### src/rtl/led_count_arbiter.sv
// led_count_arbiter
//
// Shares one LED counting engine between two requesters. A round-robin
// arbiter picks an owner. The owner's pass then counts led from 0 up to
// MAX_COUNT, advancing once every TICK_DIV clk cycles. When the pass is
// complete, the owner gets a one-cycle done pulse. If the owner drops its
// request during a pass, the pass aborts with no done pulse.
// Everything runs in the clk domain. The tick is a clock enable, not a
// derived clock. All outputs come straight from flops.
//
// Ports:
//   clk    input   1      system clock
//   rst    input   1      asynchronous, active-high reset
//   req    input   2      level request per requester; held until done
//   grant  output  2      one-hot owner of the counter, 00 when unowned
//   led    output  CNT_W  current count value
//   busy   output  1      high while a pass is running
//   done   output  2      one-cycle completion pulse to the owner
module led_count_arbiter #(
    parameter int TICK_DIV  = 1500000,
    parameter int DIV_W     = 24,
    parameter int CNT_W     = 4,
    parameter int MAX_COUNT = 15
) (
    input  logic             clk,
    input  logic             rst,
    input  logic [1:0]       req,
    output logic [1:0]       grant,
    output logic [CNT_W-1:0] led,
    output logic             busy,
    output logic [1:0]       done
);

    localparam logic [DIV_W-1:0] TICK_LAST = DIV_W'(TICK_DIV - 1);
    localparam logic [CNT_W-1:0] LED_MAX   = CNT_W'(MAX_COUNT);

    typedef enum logic [1:0] {
        ST_IDLE = 2'b00,
        ST_RUN  = 2'b01,
        ST_DONE = 2'b10
    } state_t;

    state_t           state_q, state_d;
    logic [1:0]       grant_q, grant_d;
    logic [CNT_W-1:0] led_q, led_d;
    logic             busy_q, busy_d;
    logic [1:0]       done_q, done_d;
    logic             last_q, last_d;
    logic [DIV_W-1:0] presc_q, presc_d;

    logic             tick;
    logic             owner_active;
    logic             winner;

    // The tick fires on the last prescaler count of each tick period.
    // The pass stays alive only while the current owner keeps its
    // request high.
    always_comb begin
        tick         = (presc_q == TICK_LAST);
        owner_active = |(req & grant_q);
    end

    // Round-robin choice. A lone requester always wins. On a tie, the
    // requester that did not win last time goes first.
    always_comb begin
        winner = 1'b0;
        if (req == 2'b10) begin
            winner = 1'b1;
        end else if (req == 2'b11) begin
            winner = ~last_q;
        end
    end

    // Next-state and next-output logic. Any state other than RUN clears
    // the prescaler. An abort is checked before the tick, so it wins when
    // both happen in the same cycle. The unused state encoding falls into
    // the default branch and returns to IDLE with all outputs cleared.
    always_comb begin
        state_d = state_q;
        grant_d = grant_q;
        led_d   = led_q;
        busy_d  = busy_q;
        done_d  = 2'b00;
        last_d  = last_q;
        presc_d = presc_q;

        case (state_q)
            ST_IDLE: begin
                grant_d = 2'b00;
                busy_d  = 1'b0;
                led_d   = '0;
                presc_d = '0;
                if (|req) begin
                    grant_d = winner ? 2'b10 : 2'b01;
                    last_d  = winner;
                    busy_d  = 1'b1;
                    state_d = ST_RUN;
                end
            end
            ST_RUN: begin
                if (!owner_active) begin
                    state_d = ST_IDLE;
                    grant_d = 2'b00;
                    busy_d  = 1'b0;
                    led_d   = '0;
                    presc_d = '0;
                end else begin
                    presc_d = tick ? '0 : presc_q + DIV_W'(1);
                    if (tick) begin
                        if (led_q < LED_MAX) begin
                            led_d = led_q + CNT_W'(1);
                        end else begin
                            state_d = ST_DONE;
                            done_d  = grant_q;
                            grant_d = 2'b00;
                            busy_d  = 1'b0;
                        end
                    end
                end
            end
            ST_DONE: begin
                state_d = ST_IDLE;
                grant_d = 2'b00;
                busy_d  = 1'b0;
                led_d   = '0;
                presc_d = '0;
            end
            default: begin
                state_d = ST_IDLE;
                grant_d = 2'b00;
                busy_d  = 1'b0;
                led_d   = '0;
                presc_d = '0;
            end
        endcase
    end

    // State and output registers. last resets to 1 so that requester 0
    // wins the first tie after reset.
    always_ff @(posedge clk or posedge rst) begin
        if (rst) begin
            state_q <= ST_IDLE;
            grant_q <= 2'b00;
            led_q   <= '0;
            busy_q  <= 1'b0;
            done_q  <= 2'b00;
            last_q  <= 1'b1;
            presc_q <= '0;
        end else begin
            state_q <= state_d;
            grant_q <= grant_d;
            led_q   <= led_d;
            busy_q  <= busy_d;
            done_q  <= done_d;
            last_q  <= last_d;
            presc_q <= presc_d;
        end
    end

    assign grant = grant_q;
    assign led   = led_q;
    assign busy  = busy_q;
    assign done  = done_q;

endmodule

### config.mk
export PLATFORM = ihp-sg13g2
export DESIGN_NAME = led_count_arbiter
export DESIGN_NICKNAME = d
export VERILOG_FILES = /design/src/rtl/led_count_arbiter.sv
export SDC_FILE = /design/constraint.sdc
export NUM_CORES = 1
export LEC_CHECK = 0
export BUFFER_PORTS_ARGS = -buffer_cell sg13g2_buf_2
export CAP_MARGIN = 20
export CORE_ASPECT_RATIO = 0.5
export CORE_MARGIN = 30
export CORE_UTILIZATION = 40
export CTS_CLUSTER_SIZE = 6
export DETAILED_ROUTE_END_ITERATION = 7
export PLACE_DENSITY = 0.62
export SYNTH_ARGS = -nofsm -noshare
export SYNTH_HDL_FRONTEND = slang
export SYNTH_SLANG_ARGS = --single-unit
### constraint.sdc
create_clock -name clk -period 1.1 [get_ports clk]
set_input_delay 0.11 -clock clk [delete_from_list [all_inputs] [get_ports clk]]
set_output_delay 0.11 -clock clk [all_outputs]
set_load 0.01 [all_outputs]
==> results of run 1 <==
flip-flops by register name, summed over array words and instances (netlist names):
register / cells
busy: 1
done: 2
grant: 2
last_q: 1
led: 4
presc_q: 24
state_q: 2
repair_timing:
item,4_1_cts,5_1_grt
gates cloned,0,0
setup buffers,4,3
hold buffers,0,0
endpoints found under the setup margin,8,26
pin swaps,2,19
gates resized for setup,5,16
Yosys cell counts, drive strengths merged (2+ instances only):
| cell type | instances |
|---|---|
| dfrbpq | 36 |
| buf | 7 |
| nor3 | 3 |
| nor2b | 3 |
| or3 | 7 |
| nand4 | 14 |
| nand3b | 2 |
| and3 | 8 |
| nand2 | 12 |
| o21ai | 16 |
| nor2 | 20 |
| and2 | 7 |
| inv | 6 |
| a21oi | 11 |
| nor4 | 3 |
| xnor2 | 7 |
| xor2 | 8 |
| nand3 | 10 |
| and4 | 9 |
| nand2b | 3 |
layout make-up:
class                   instances  area share, %
flip-flops and latches         36          42.93
clock inverters                 4         0.5268
clock buffers                   9          3.161
repair buffers                 72          15.14
inverters                       6         0.7902
multi-input cells             146          37.45
routing by layer:
metal | routed length, um | vias up
Metal1 | - | 888
Metal3 | 2959 | 8
Metal4 | 9 | 0
Metal5 | 0 | -
Metal2 | 3441 | 742
critical path: cells and delay by family (launching register included):
family	cells	cell delay, ns
flip-flops	1	0.19
buffers and inverters	2	0.25
AND/OR/NAND/NOR	4	0.53
power breakdown:
group | switching [mW] | internal (mW)
Clock | 0.304 | 0.310
Combinational | 0.179 | 0.122
Sequential | 0.0390 | 1.90
logic make-up (layout without fill, tap and decap cells):
| group | count (synthesis) | in the layout |
|---|---|---|
| buf+inv | 13 | 91 |
| simple gates | 102 | 102 |
| flops | 36 | 36 |
| mux | 1 | 1 |
| compound gates | 28 | 28 |
| xor+xnor | 15 | 15 |
path summary, 6_finish.rpt:
kind / start / end / cells past startpoint
hold / removal: req[1] / last_q$_DFFE_PP1P_ / 4
max in group asynchronous: rst / presc_q[16]$_DFF_PP0_ / 3
min in group asynchronous: rst / presc_q[5]$_DFF_PP0_ / 2
setup reg to reg: presc_q[1]$_DFF_PP0_ / done[0]$_DFF_PP0_ / 6
setup / recovery: presc_q[1]$_DFF_PP0_ / done[0]$_DFF_PP0_ / 6
hold reg to reg: last_q$_DFFE_PP1P_ / last_q$_DFFE_PP1P_ / 2
metrics by stage:
step                instance area, um^2  power, mW  hold WS, ns  std cells
global placement                   3847      2.251       0.2822        253
floorplan                          3369      2.113       0.2671        195
global route                       4133      2.963       0.1401        273
finish                             4133      2.851       0.1450        273
detailed placement                 3847      2.258       0.2843        253
CTS                                4039      2.878       0.1300        270
==> metrics.json, run 1 <==
{
  "skew_ns": 0.003535,
  "rrSetupSlack_ns": 0.01,
  "slew_headroom_pct": 90.78,
  "pwr_density_cell_nw_per_um2": 689.9,
  "worst_slew_pin_slew_ns": 0.2312,
  "synth_seq_cells": 36,
  "detailroute.via_count": 1638,
  "critical_path.max_fanout": 7,
  "min-delay-path-class": "in -> reg",
  "synth_compound_area_share_pct": 7.592,
  "drive_gt1_share_pct": 19.05,
  "post_drt_via_cell_ratio": 6.000,
  "critical_path_arrival_ns": 1.20,
  "critPathMostFrequentCell": "sg13g2_buf_2",
  "synthDominantCellAreaShare_pct": 52.34,
  "maxCapViolations": 0,
  "leakage_nw": 275.0,
  "peakVddDrop_uv": 6735,
  "utilization_pct": 49.81,
  "netlist_top_cells_area": "sg13g2_dfrbpq_1 (52%), sg13g2_nand4_1 (4.5%), sg13g2_nor2_1 (4.3%)",
  "routed_wl_um": 6410,
  "layout.cells.most_common": "sg13g2_buf_1",
  "numCtsBuffers": 9,
  "numPortBuffers": 12,
  "busiest_layer": "Metal2",
  "detail_route.iter0.violations": 77,
  "critical_path.cell_chain": "and4_2 > nand4_1 > buf_2 > nor4_2 > buf_2 > and3_1",
  "clkLatencyLatePin_ns": 0.23,
  "synthSimpleGateAreaFrac_pct": 30.43,
  "drv_fanout": 0,
  "ys_warn_count": 1,
  "critPathCaptureType": "flop",
  "dominant_combinational_cell_family_by_area_after_synthesis": "simple AND/OR/NAND/NOR gates",
  "global_route.usage.metal2_pct": 8.990,
  "placeable_core_region_um2": 8297,
  "crit_path_max_incr_delay_ns": 0.22,
  "unrepaired_setup_endpoints_after_global_routing": "yes",
  "finish.net_count": 275,
  "final.min_clock_period_ns": 1.088,
  "i_o_pin_total": 13,
  "area_enclosed_by_the_die_boundary_um2": 23700,
  "ctsLongestPathBuffers": 2,
  "area.sequential_um2": 1774,
  "status": "completed",
  "multi_input_area_um2": 1548,
  "top_reg_cell_synth": "sg13g2_dfrbpq_1",
  "grt_use_total_pct": 3.753,
  "initial_core_util_pct": 40.61,
  "antennaDiodeCount": 0,
  "worstPathRequired_ns": 1.22,
  "number_of_antenna_violations_at_the_first_check_in_global_routing": 0,
  "layout-area-overhead-vs-synth_pct": 22.67,
  "postRouteAntennaNets": 0,
  "routedWlPerCell_um": 23.48,
  "finalCritPeriodShare_pct": 98.90,
  "grt_overflow_total": 0,
  "synth_cells": 195,
  "die-width_um": 189.8,
  "grt_pass1_vias": 1653,
  "totalNegativeSetupSlack_ns": 0,
  "n_fill_cell": 499,
  "report.final.hold_viol_count": 0,
  "clock-sinks": 36,
  "core.rowCount": 17,
  "final_count_of_pins_violating_max_slew": 0,
  "well_tap_count": 0,
  "synthesis.nets": 199,
  "worstSetupPathType": "reg -> reg",
  "grt_start_max_net_pins": 9,
  "max_clock_freq_mhz": 919.2,
  "clock-root-buffer": "sg13g2_buf_4",
  "synth.area.mux_share_pct": 0.5385,
  "pre_cts_slack_ns": -0.02339,
  "seq_area_frac_synth_pct": 52.34,
  "netlist_area_pre_place_um2": 3369,
  "drc": 0,
  "clk_pin_slew_ns": 0.04,
  "synth.avg_cell_area_um2": 17.28,
  "slack_of_the_critical_path_ns": 0.01211,
  "first_pass_iters": 4,
  "grt.metal4_usage_pct": 0,
  "critical-path-slowest-cell": "sg13g2_and4_2",
  "synth_xor_xnor_area_share_pct": 6.462,
  "grt_pass1_wl_um": 10040,
  "htree_num_levels": 3,
  "timing.critical_path.from_type": "flop",
  "global_route.usage.metal3_pct": 6.316,
  "synth_cell_types": 26,
  "gp_congestion": 0.5031,
  "yosys.area.top_type": "sg13g2_dfrbpq_1",
  "cts_tree": "built",
  "setup_viol": 0,
  "place_hpwl_um": 4886,
  "layout.cells.most_common_list": "sg13g2_buf_1 (43), sg13g2_dfrbpq_1 (30), sg13g2_buf_2 (23)",
  "die_y_um": 124.9
}
No activity file was read; power rests on OpenSTA's default activity.
==> run 2: changes to the inputs <==
--- a/config.mk
+++ b/config.mk
@@ -5,14 +5,14 @@
 export SDC_FILE = /design/constraint.sdc
 export NUM_CORES = 1
 export LEC_CHECK = 0
+export ABC_AREA = 1
 export BUFFER_PORTS_ARGS = -buffer_cell sg13g2_buf_2
 export CAP_MARGIN = 20
-export CORE_ASPECT_RATIO = 0.5
 export CORE_MARGIN = 30
 export CORE_UTILIZATION = 40
 export CTS_CLUSTER_SIZE = 6
 export DETAILED_ROUTE_END_ITERATION = 7
-export PLACE_DENSITY = 0.62
+export PLACE_DENSITY = 0.63
 export SYNTH_ARGS = -nofsm -noshare
 export SYNTH_HDL_FRONTEND = slang
 export SYNTH_SLANG_ARGS = --single-unit
==> run 2 against run 1 <==
The flow now finishes with violations (negative setup slack). Clock-buffer cell count is 3 higher. Register-to-register slack worse by 0.35 ns. Wire length is 14% lower. Non-clock buffer count is 12 higher. Combinational power is 84% higher. Sequential cell count stayed put. Via count is 7.8% lower. Critical endpoint is now presc_q[20]$_DFF_PP0_.
==> metrics.json, run 2 <==
{
  "detailroute.via_count": 1510,
  "core.rowCount": 22,
  "pwr_density_cell_nw_per_um2": 792.0,
  "clkLatencyLatePin_ns": 0.23,
  "htree_num_levels": 3,
  "routed_wl_um": 5494,
  "numPortBuffers": 12,
  "worstPathRequired_ns": 1.20,
  "seq_area_frac_synth_pct": 58.62,
  "first_pass_iters": 4,
  "drive_gt1_share_pct": 28.52,
  "i_o_pin_total": 13,
  "synth_seq_cells": 36,
  "failed_checks": "negative setup slack",
  "top_reg_cell_synth": "sg13g2_dfrbpq_1",
  "critical_path_arrival_ns": 1.54,
  "die-width_um": 146.7,
  "critical_path.max_fanout": 4,
  "numCtsBuffers": 9,
  "gp_congestion": 0.4753,
  "number_of_antenna_violations_at_the_first_check_in_global_routing": 0,
  "wl_metal4_um": 131,
  "cts_tree": "built",
  "finalCritPeriodShare_pct": 130.9,
  "placeable_core_region_um2": 7185,
  "grt_use_total_pct": 3.418,
  "detail_route.iter0.violations": 75,
  "initial_core_util_pct": 41.87,
  "timing.critical_path.from_type": "flop",
  "synth.avg_cell_area_um2": 15.51,
  "grt_start_max_net_pins": 9,
  "yosys.area.top_type": "sg13g2_dfrbpq_1",
  "synthDominantCellAreaShare_pct": 58.62,
  "die_y_um": 146.7,
  "metal3_wirelength_um": 2205,
  "layout-area-overhead-vs-synth_pct": 35.22,
  "registers.top_by_ff_count": "presc_q",
  "peakVddDrop_uv": 8309,
  "clock-root-buffer": "sg13g2_buf_4",
  "slew_headroom_pct": 91.07,
  "status": "complete, but fails checks",
  "synth_cells": 194,
  "area_enclosed_by_the_die_boundary_um2": 21530,
  "grt_overflow_total": 0,
  "final.hold.worst_slack_ns": 0.09840,
  "fin_total_pwr_mw": 3.222,
  "instances_no_fill": 291,
  "postRouteAntennaNets": 0,
  "unrepaired_setup_endpoints_after_global_routing": "yes",
  "min-delay-path-class": "in -> reg",
  "largest_register_ffs": 24,
  "final.min_clock_period_ns": 1.440,
  "clock-sinks": 36,
  "place_hpwl_um": 3786,
  "critical-path-slowest-cell": "sg13g2_dfrbpq_2",
  "synthesis.nets": 198,
  "place_inst": 266,
  "drv_fanout": 0,
  "leakage_nw": 211.7,
  "routedLengthmetal2_um": 3157,
  "antennaDiodeCount": 0,
  "netlist_top_cells_area": "sg13g2_dfrbpq_1 (59%), sg13g2_nor2_1 (7.5%), sg13g2_nor3_1 (7.2%)",
  "maxCapViolations": 0,
  "post_drt_via_cell_ratio": 5.189,
  "crit_path_max_incr_delay_ns": 0.19,
  "well_tap_count": 0,
  "final_count_of_pins_violating_max_slew": 0,
  "grt_pass1_wl_um": 8251,
  "critPathMostFrequentCell": "sg13g2_nor3_2",
  "synthMostInstantiatedCell": "sg13g2_dfrbpq_1",
  "report.final.hold_viol_count": 0,
  "routedWlPerCell_um": 18.88,
  "finish.net_count": 290,
  "clk_pin_slew_ns": 0.04,
  "drc": 0,
  "max_clock_freq_mhz": 694.6,
  "critPathCaptureType": "flop",
  "worstSetupPathType": "reg -> reg",
  "grt_pass1_vias": 1507,
  "worst_slew_pin_slew_ns": 0.2240,
  "ys_warn_count": 1,
  "skew_ns": 0.005320,
  "layout.cells.most_common": "sg13g2_buf_1",
  "ctsLongestPathBuffers": 2,
  "synth_cell_types": 17,
  "critical_path.cell_chain": "nand3_1 > nor3_2 > nand4_1 > nor3_2 > nand4_1 > buf_4 > nor3_2 > buf_1 > nor2_1 > nor3_1",
  "synthTopCellsByCount": "sg13g2_dfrbpq_1 (36), sg13g2_inv_1 (33), sg13g2_nor2_1 (31)",
  "n_fill_cell": 411,
  "netlist_area_pre_place_um2": 3008,
  "setup_viol": 30,
  "slack_of_the_critical_path_ns": -0.3396,
  "layout.cells.most_common_list": "sg13g2_buf_1 (56), sg13g2_dfrbpq_1 (34), sg13g2_inv_1 (31)"
}
==> run 2: changes by cell type after synthesis, sizes merged, moves of 7 or more <==
cell / before / now
xnor2: 7 / 0
and3: 8 / 0
o21ai: 16 / 8
nor3: 3 / 27
inv: 6 / 33
xor2: 8 / 0
and4: 9 / 0
nand2: 12 / 27
or3: 7 / 0
nand4: 14 / 4
nor2: 20 / 31
==> run 2: layer usage <==
| layer | vias up | global-route usage [%] | part of all wire, % |
|---|---|---|---|
| Metal1 | 836 | - | - |
| Metal2 | 659 | 8.713 | 57 |
| Metal3 | 15 | 5.338 | 40 |
| Metal4 | 0 | 0 | 2.4 |
| Metal5 | - | 0 | 0 |
==> run 2: timing repair <==
| action | in CTS | in global routing |
|---|---|---|
| endpoints found under the setup margin | 28 | 35 |
| gates resized for setup | 4 | 47 |
| hold buffers | 0 | 0 |
| setup buffers | 3 | 9 |
| pin swaps | 1 | 8 |
| endpoints found under the hold margin | 0 | 0 |
==> run 2: final cells by class <==
| class | count | area, um^2 | area share, % |
|---|---|---|---|
| Clock buffer | 12 | 152.4 | 3.747 |
| Clock inverter | 4 | 21.77 | 0.5352 |
| Inverter | 33 | 194.1 | 4.773 |
| Multi-Input combinational cell | 122 | 1207 | 29.66 |
| Sequential cell | 36 | 1767 | 43.44 |
| Timing Repair Buffer | 84 | 725.8 | 17.84 |
==> run 2: through the flow <==
step           cell area, um^2  utilization (%)  setup WS, ns  setup TNS (ns)
3_5_place_dp              3596            50.05       -0.2807          -5.237
4_1_cts                   3794            52.80       -0.2910          -5.327
5_1_grt                   4068            56.62       -0.5007          -10.10
2_1_floorplan             3034                -       -0.4127          -4.280
6_report                  4068            56.62       -0.3396          -6.500
3_3_place_gp              3596            50.05       -0.2594          -4.343
==> run 2: path summary, 6_finish.rpt <==
| kind | from | endpoint | slack [ns] | cells after the start |
|---|---|---|---|---|
| max | presc_q[1]$_DFF_PP0_ | presc_q[20]$_DFF_PP0_ | -0.34 | 10 |
| max in group asynchronous | rst | presc_q[17]$_DFF_PP0_ | 0.60 | 4 |
| min reg2reg | busy$_DFFE_PP0P_ | busy$_DFFE_PP0P_ | 0.29 | 2 |
| min | req[1] | grant[1]$_DFFE_PP0P_ | 0.1 | 3 |
| min in group asynchronous | rst | done[1]$_DFF_PP0_ | 0.14 | 2 |
| max reg2reg | presc_q[1]$_DFF_PP0_ | presc_q[20]$_DFF_PP0_ | -0.34 | 10 |
==> run 2: critical path: cells and delay by family (launching register included) <==
kind,cells,cell delay [ns]
buffers and inverters,2,0.23
DFF,1,0.19
and+or+nand+nor,8,0.88
==> run 2: cells by family after synthesis <==
group           Yosys count  synth area share, %
flops                    36                58.62
compound gates           13                3.920
buf+inv                  36                6.695
simple gates            109                30.76
==> run 2: power by group <==
group          internal [mW]  switching (mW)
Sequential              1.95          0.0417
Combinational          0.235           0.321
Clock                  0.341           0.333
==> run 3: changes to the inputs <==
--- a/config.mk
+++ b/config.mk
@@ -12,7 +12,7 @@
 export CORE_UTILIZATION = 40
 export CTS_CLUSTER_SIZE = 6
 export DETAILED_ROUTE_END_ITERATION = 7
-export PLACE_DENSITY = 0.63
+export PLACE_DENSITY = 0.61
 export SYNTH_ARGS = -nofsm -noshare
 export SYNTH_HDL_FRONTEND = slang
 export SYNTH_SLANG_ARGS = --single-unit
==> constraint.sdc (replaced) <==
create_clock -name clk -period 1.4 [get_ports clk]
set_input_delay 0.14 -clock clk [delete_from_list [all_inputs] [get_ports clk]]
set_output_delay 0.14 -clock clk [all_outputs]
set_load 0.01 [all_outputs]
==> run 3 against run 2 <==
The run still ends with negative setup slack unresolved. Maximum frequency rose by 0.96%. Cell count is 12% lower. Register-to-register slack better by 0.31 ns. Core utilization decreased by 5.6 points. Critical endpoint unchanged. Highest routed layer unchanged.
==> metrics.json, run 3 (synthesis gave the netlist of run 2 again) <==
{
  "unrepaired_setup_endpoints_after_global_routing": "yes",
  "initial_core_util_pct": 41.87,
  "n_fill_cell": 420,
  "placed_cell_area_um2": 3259,
  "number_of_antenna_violations_at_the_first_check_in_global_routing": 0,
  "rrSetupSlack_ns": -0.03,
  "gp_congestion": 0.4753,
  "detailroute.via_count": 1389,
  "rr_startpoint": "presc_q[1]$_DFF_PP0_",
  "i_o_pin_total": 13,
  "grt_overflow_total": 0,
  "leakage_nw": 234.3,
  "placeable_core_region_um2": 7185,
  "critical-path-slowest-cell": "sg13g2_dfrbpq_2",
  "grt_pass1_wl_um": 7682,
  "largest_register_ffs": 24,
  "fin_total_pwr_mw": 2.431,
  "layout.cells.most_common_list": "sg13g2_inv_1 (34), sg13g2_dfrbpq_1 (34), sg13g2_buf_1 (30)",
  "clkLatencyLatePin_ns": 0.23,
  "worst-r2r-cell-count": 10,
  "finish.net_count": 255,
  "maxCapViolations": 0,
  "final_design_area_no_fill_um2": 3663,
  "worstSetupPathType": "reg -> reg",
  "core.rowCount": 22,
  "min-delay-path-class": "in -> reg",
  "antennaDiodeCount": 0,
  "totalNegativeSetupSlack_ns": -0.07941,
  "seq_power_share_pct": 64.5,
  "postCtsHoldBufs": 0,
  "worst_hold_startpoint": "req[1]",
  "grt_pass1_vias": 1422,
  "drive_gt1_share_pct": 23.05,
  "clock-root-buffer": "sg13g2_buf_4",
  "cts_tree": "built",
  "drv_fanout": 0,
  "layout-area-overhead-vs-synth_pct": 21.77,
  "crit-reg2reg-capture": "presc_q[20]$_DFF_PP0_",
  "die_y_um": 146.7,
  "finalCritPeriodShare_pct": 101.8,
  "status": "complete, but fails checks",
  "max_clock_freq_mhz": 701.3,
  "skew_ns": 0.005640,
  "comb_power_share_pct": 14.3,
  "htree_num_levels": 3,
  "slew_headroom_pct": 92.67,
  "timing.critical_path.from_type": "flop",
  "numCtsBuffers": 9,
  "final.min_clock_period_ns": 1.426,
  "post_drt_via_cell_ratio": 5.426,
  "grt_use_total_pct": 3.161,
  "final_count_of_pins_violating_max_slew": 0,
  "die-width_um": 146.7,
  "internal_power_mw": 1.934,
  "power_switching_share_pct": 20.41,
  "report.final.hold_viol_count": 0,
  "drc": 0,
  "first_pass_iters": 4,
  "numPortBuffers": 12,
  "hold_path_depth": 3,
  "clock_network_fraction_of_total_power_pct": 21.2,
  "routedWlPerCell_um": 19.02,
  "utilization_pct": 50.98,
  "slack_of_the_critical_path_ns": -0.02589,
  "clk_pin_slew_ns": 0.04,
  "postRouteAntennaNets": 0,
  "setup_viol": 4,
  "critPathCaptureType": "flop",
  "holdPathEnd": "grant[1]$_DFFE_PP0P_",
  "area_enclosed_by_the_die_boundary_um2": 21530,
  "critical_path.cell_chain": "nand3_1 > nor3_2 > nand4_1 > nor3_2 > nand4_1 > buf_2 > nor3_2 > buf_1 > nor2_1 > nor3_1",
  "worst_slew_pin_slew_ns": 0.1839,
  "final.hold.worst_slack_ns": 0.1386,
  "power.net_switching_mw": 0.4961,
  "critical_path.max_fanout": 4,
  "critPathMostFrequentCell": "sg13g2_nor3_2",
  "routed_wl_um": 4870,
  "pwr_density_cell_nw_per_um2": 663.6,
  "peakVddDrop_uv": 4402,
  "ctsLongestPathBuffers": 2,
  "critical_path_arrival_ns": 1.52,
  "worstPathRequired_ns": 1.49,
  "failed_checks": "negative setup slack",
  "grt_start_max_net_pins": 9,
  "clock-sinks": 36,
  "well_tap_count": 0,
  "detail_route.iter0.violations": 102,
  "registers.top_by_ff_count": "presc_q",
  "crit_path_max_incr_delay_ns": 0.20,
  "place_hpwl_um": 3528
}
==> run 3: cell types whose count changed in the layout (fill, tap and decap cells not counted), sizes merged <==
cell  delta
buf     -35
==> run 3: critical path, delay by kind of cell (launching register included) <==
kind                   cells  cell delay [ns]
and+or+nand+nor            8             0.86
buffers and inverters      2             0.23
DFF                        1             0.20
==> run 3: power groups by stage <==
stage / combinational [mW] / sequential [mW] / clock (mW)
after floorplan: 0.164 / 1.59 / 0
after global placement: 0.289 / 1.59 / 0
after detailed placement: 0.285 / 1.59 / 0
after CTS: 0.294 / 1.57 / 0.527
after global routing: 0.389 / 1.58 / 0.576
final: 0.348 / 1.57 / 0.514
==> run 3: worst max-delay path by stage <==
stage | start | endpoint | cells past startpoint
final | presc_q[1]$_DFF_PP0_ | presc_q[20]$_DFF_PP0_ | 10
after floorplan | presc_q[0]$_DFF_PP0_ | presc_q[22]$_DFF_PP0_ | 10
after detailed placement | presc_q[0]$_DFF_PP0_ | presc_q[22]$_DFF_PP0_ | 10
after CTS | presc_q[2]$_DFF_PP0_ | presc_q[14]$_DFF_PP0_ | 13
after global routing | presc_q[1]$_DFF_PP0_ | presc_q[23]$_DFF_PP0_ | 10
after global placement | presc_q[0]$_DFF_PP0_ | presc_q[21]$_DFF_PP0_ | 10
==> run 3: timing repair <==
action	CTS	global route
resized for setup	4	27
setup buffers	4	13
setup endpoints to repair	7	17
pin swaps	1	12
==> run 3: layout make-up <==
type | count | area (um^2) | share of cell area (%)
flip-flops and latches | 36 | 1767 | 48.24
multi-input cells | 122 | 1130 | 30.86
clock buffers | 12 | 152.4 | 4.160
repair buffers | 49 | 406.4 | 11.09
inverters | 33 | 185.1 | 5.052
clock inverters | 4 | 21.77 | 0.5944
==> run 3: through the flow <==
stage	cells	worst slack (ns)
2_1_floorplan	194	-0.1148
3_3_place_gp	224	-0.03194
3_5_place_dp	224	-0.06702
4_1_cts	244	0.001307
5_1_grt	256	-0.1905
6_report	256	-0.02589
==> run 3: metal layers <==
metal   vias up  GRT usage [%]  wire length (um)
Metal5        -              0                 0
Metal2      603          7.940              2702
Metal3       15          5.030              2102
Metal4        0              0                65
Metal1      771              -                 -
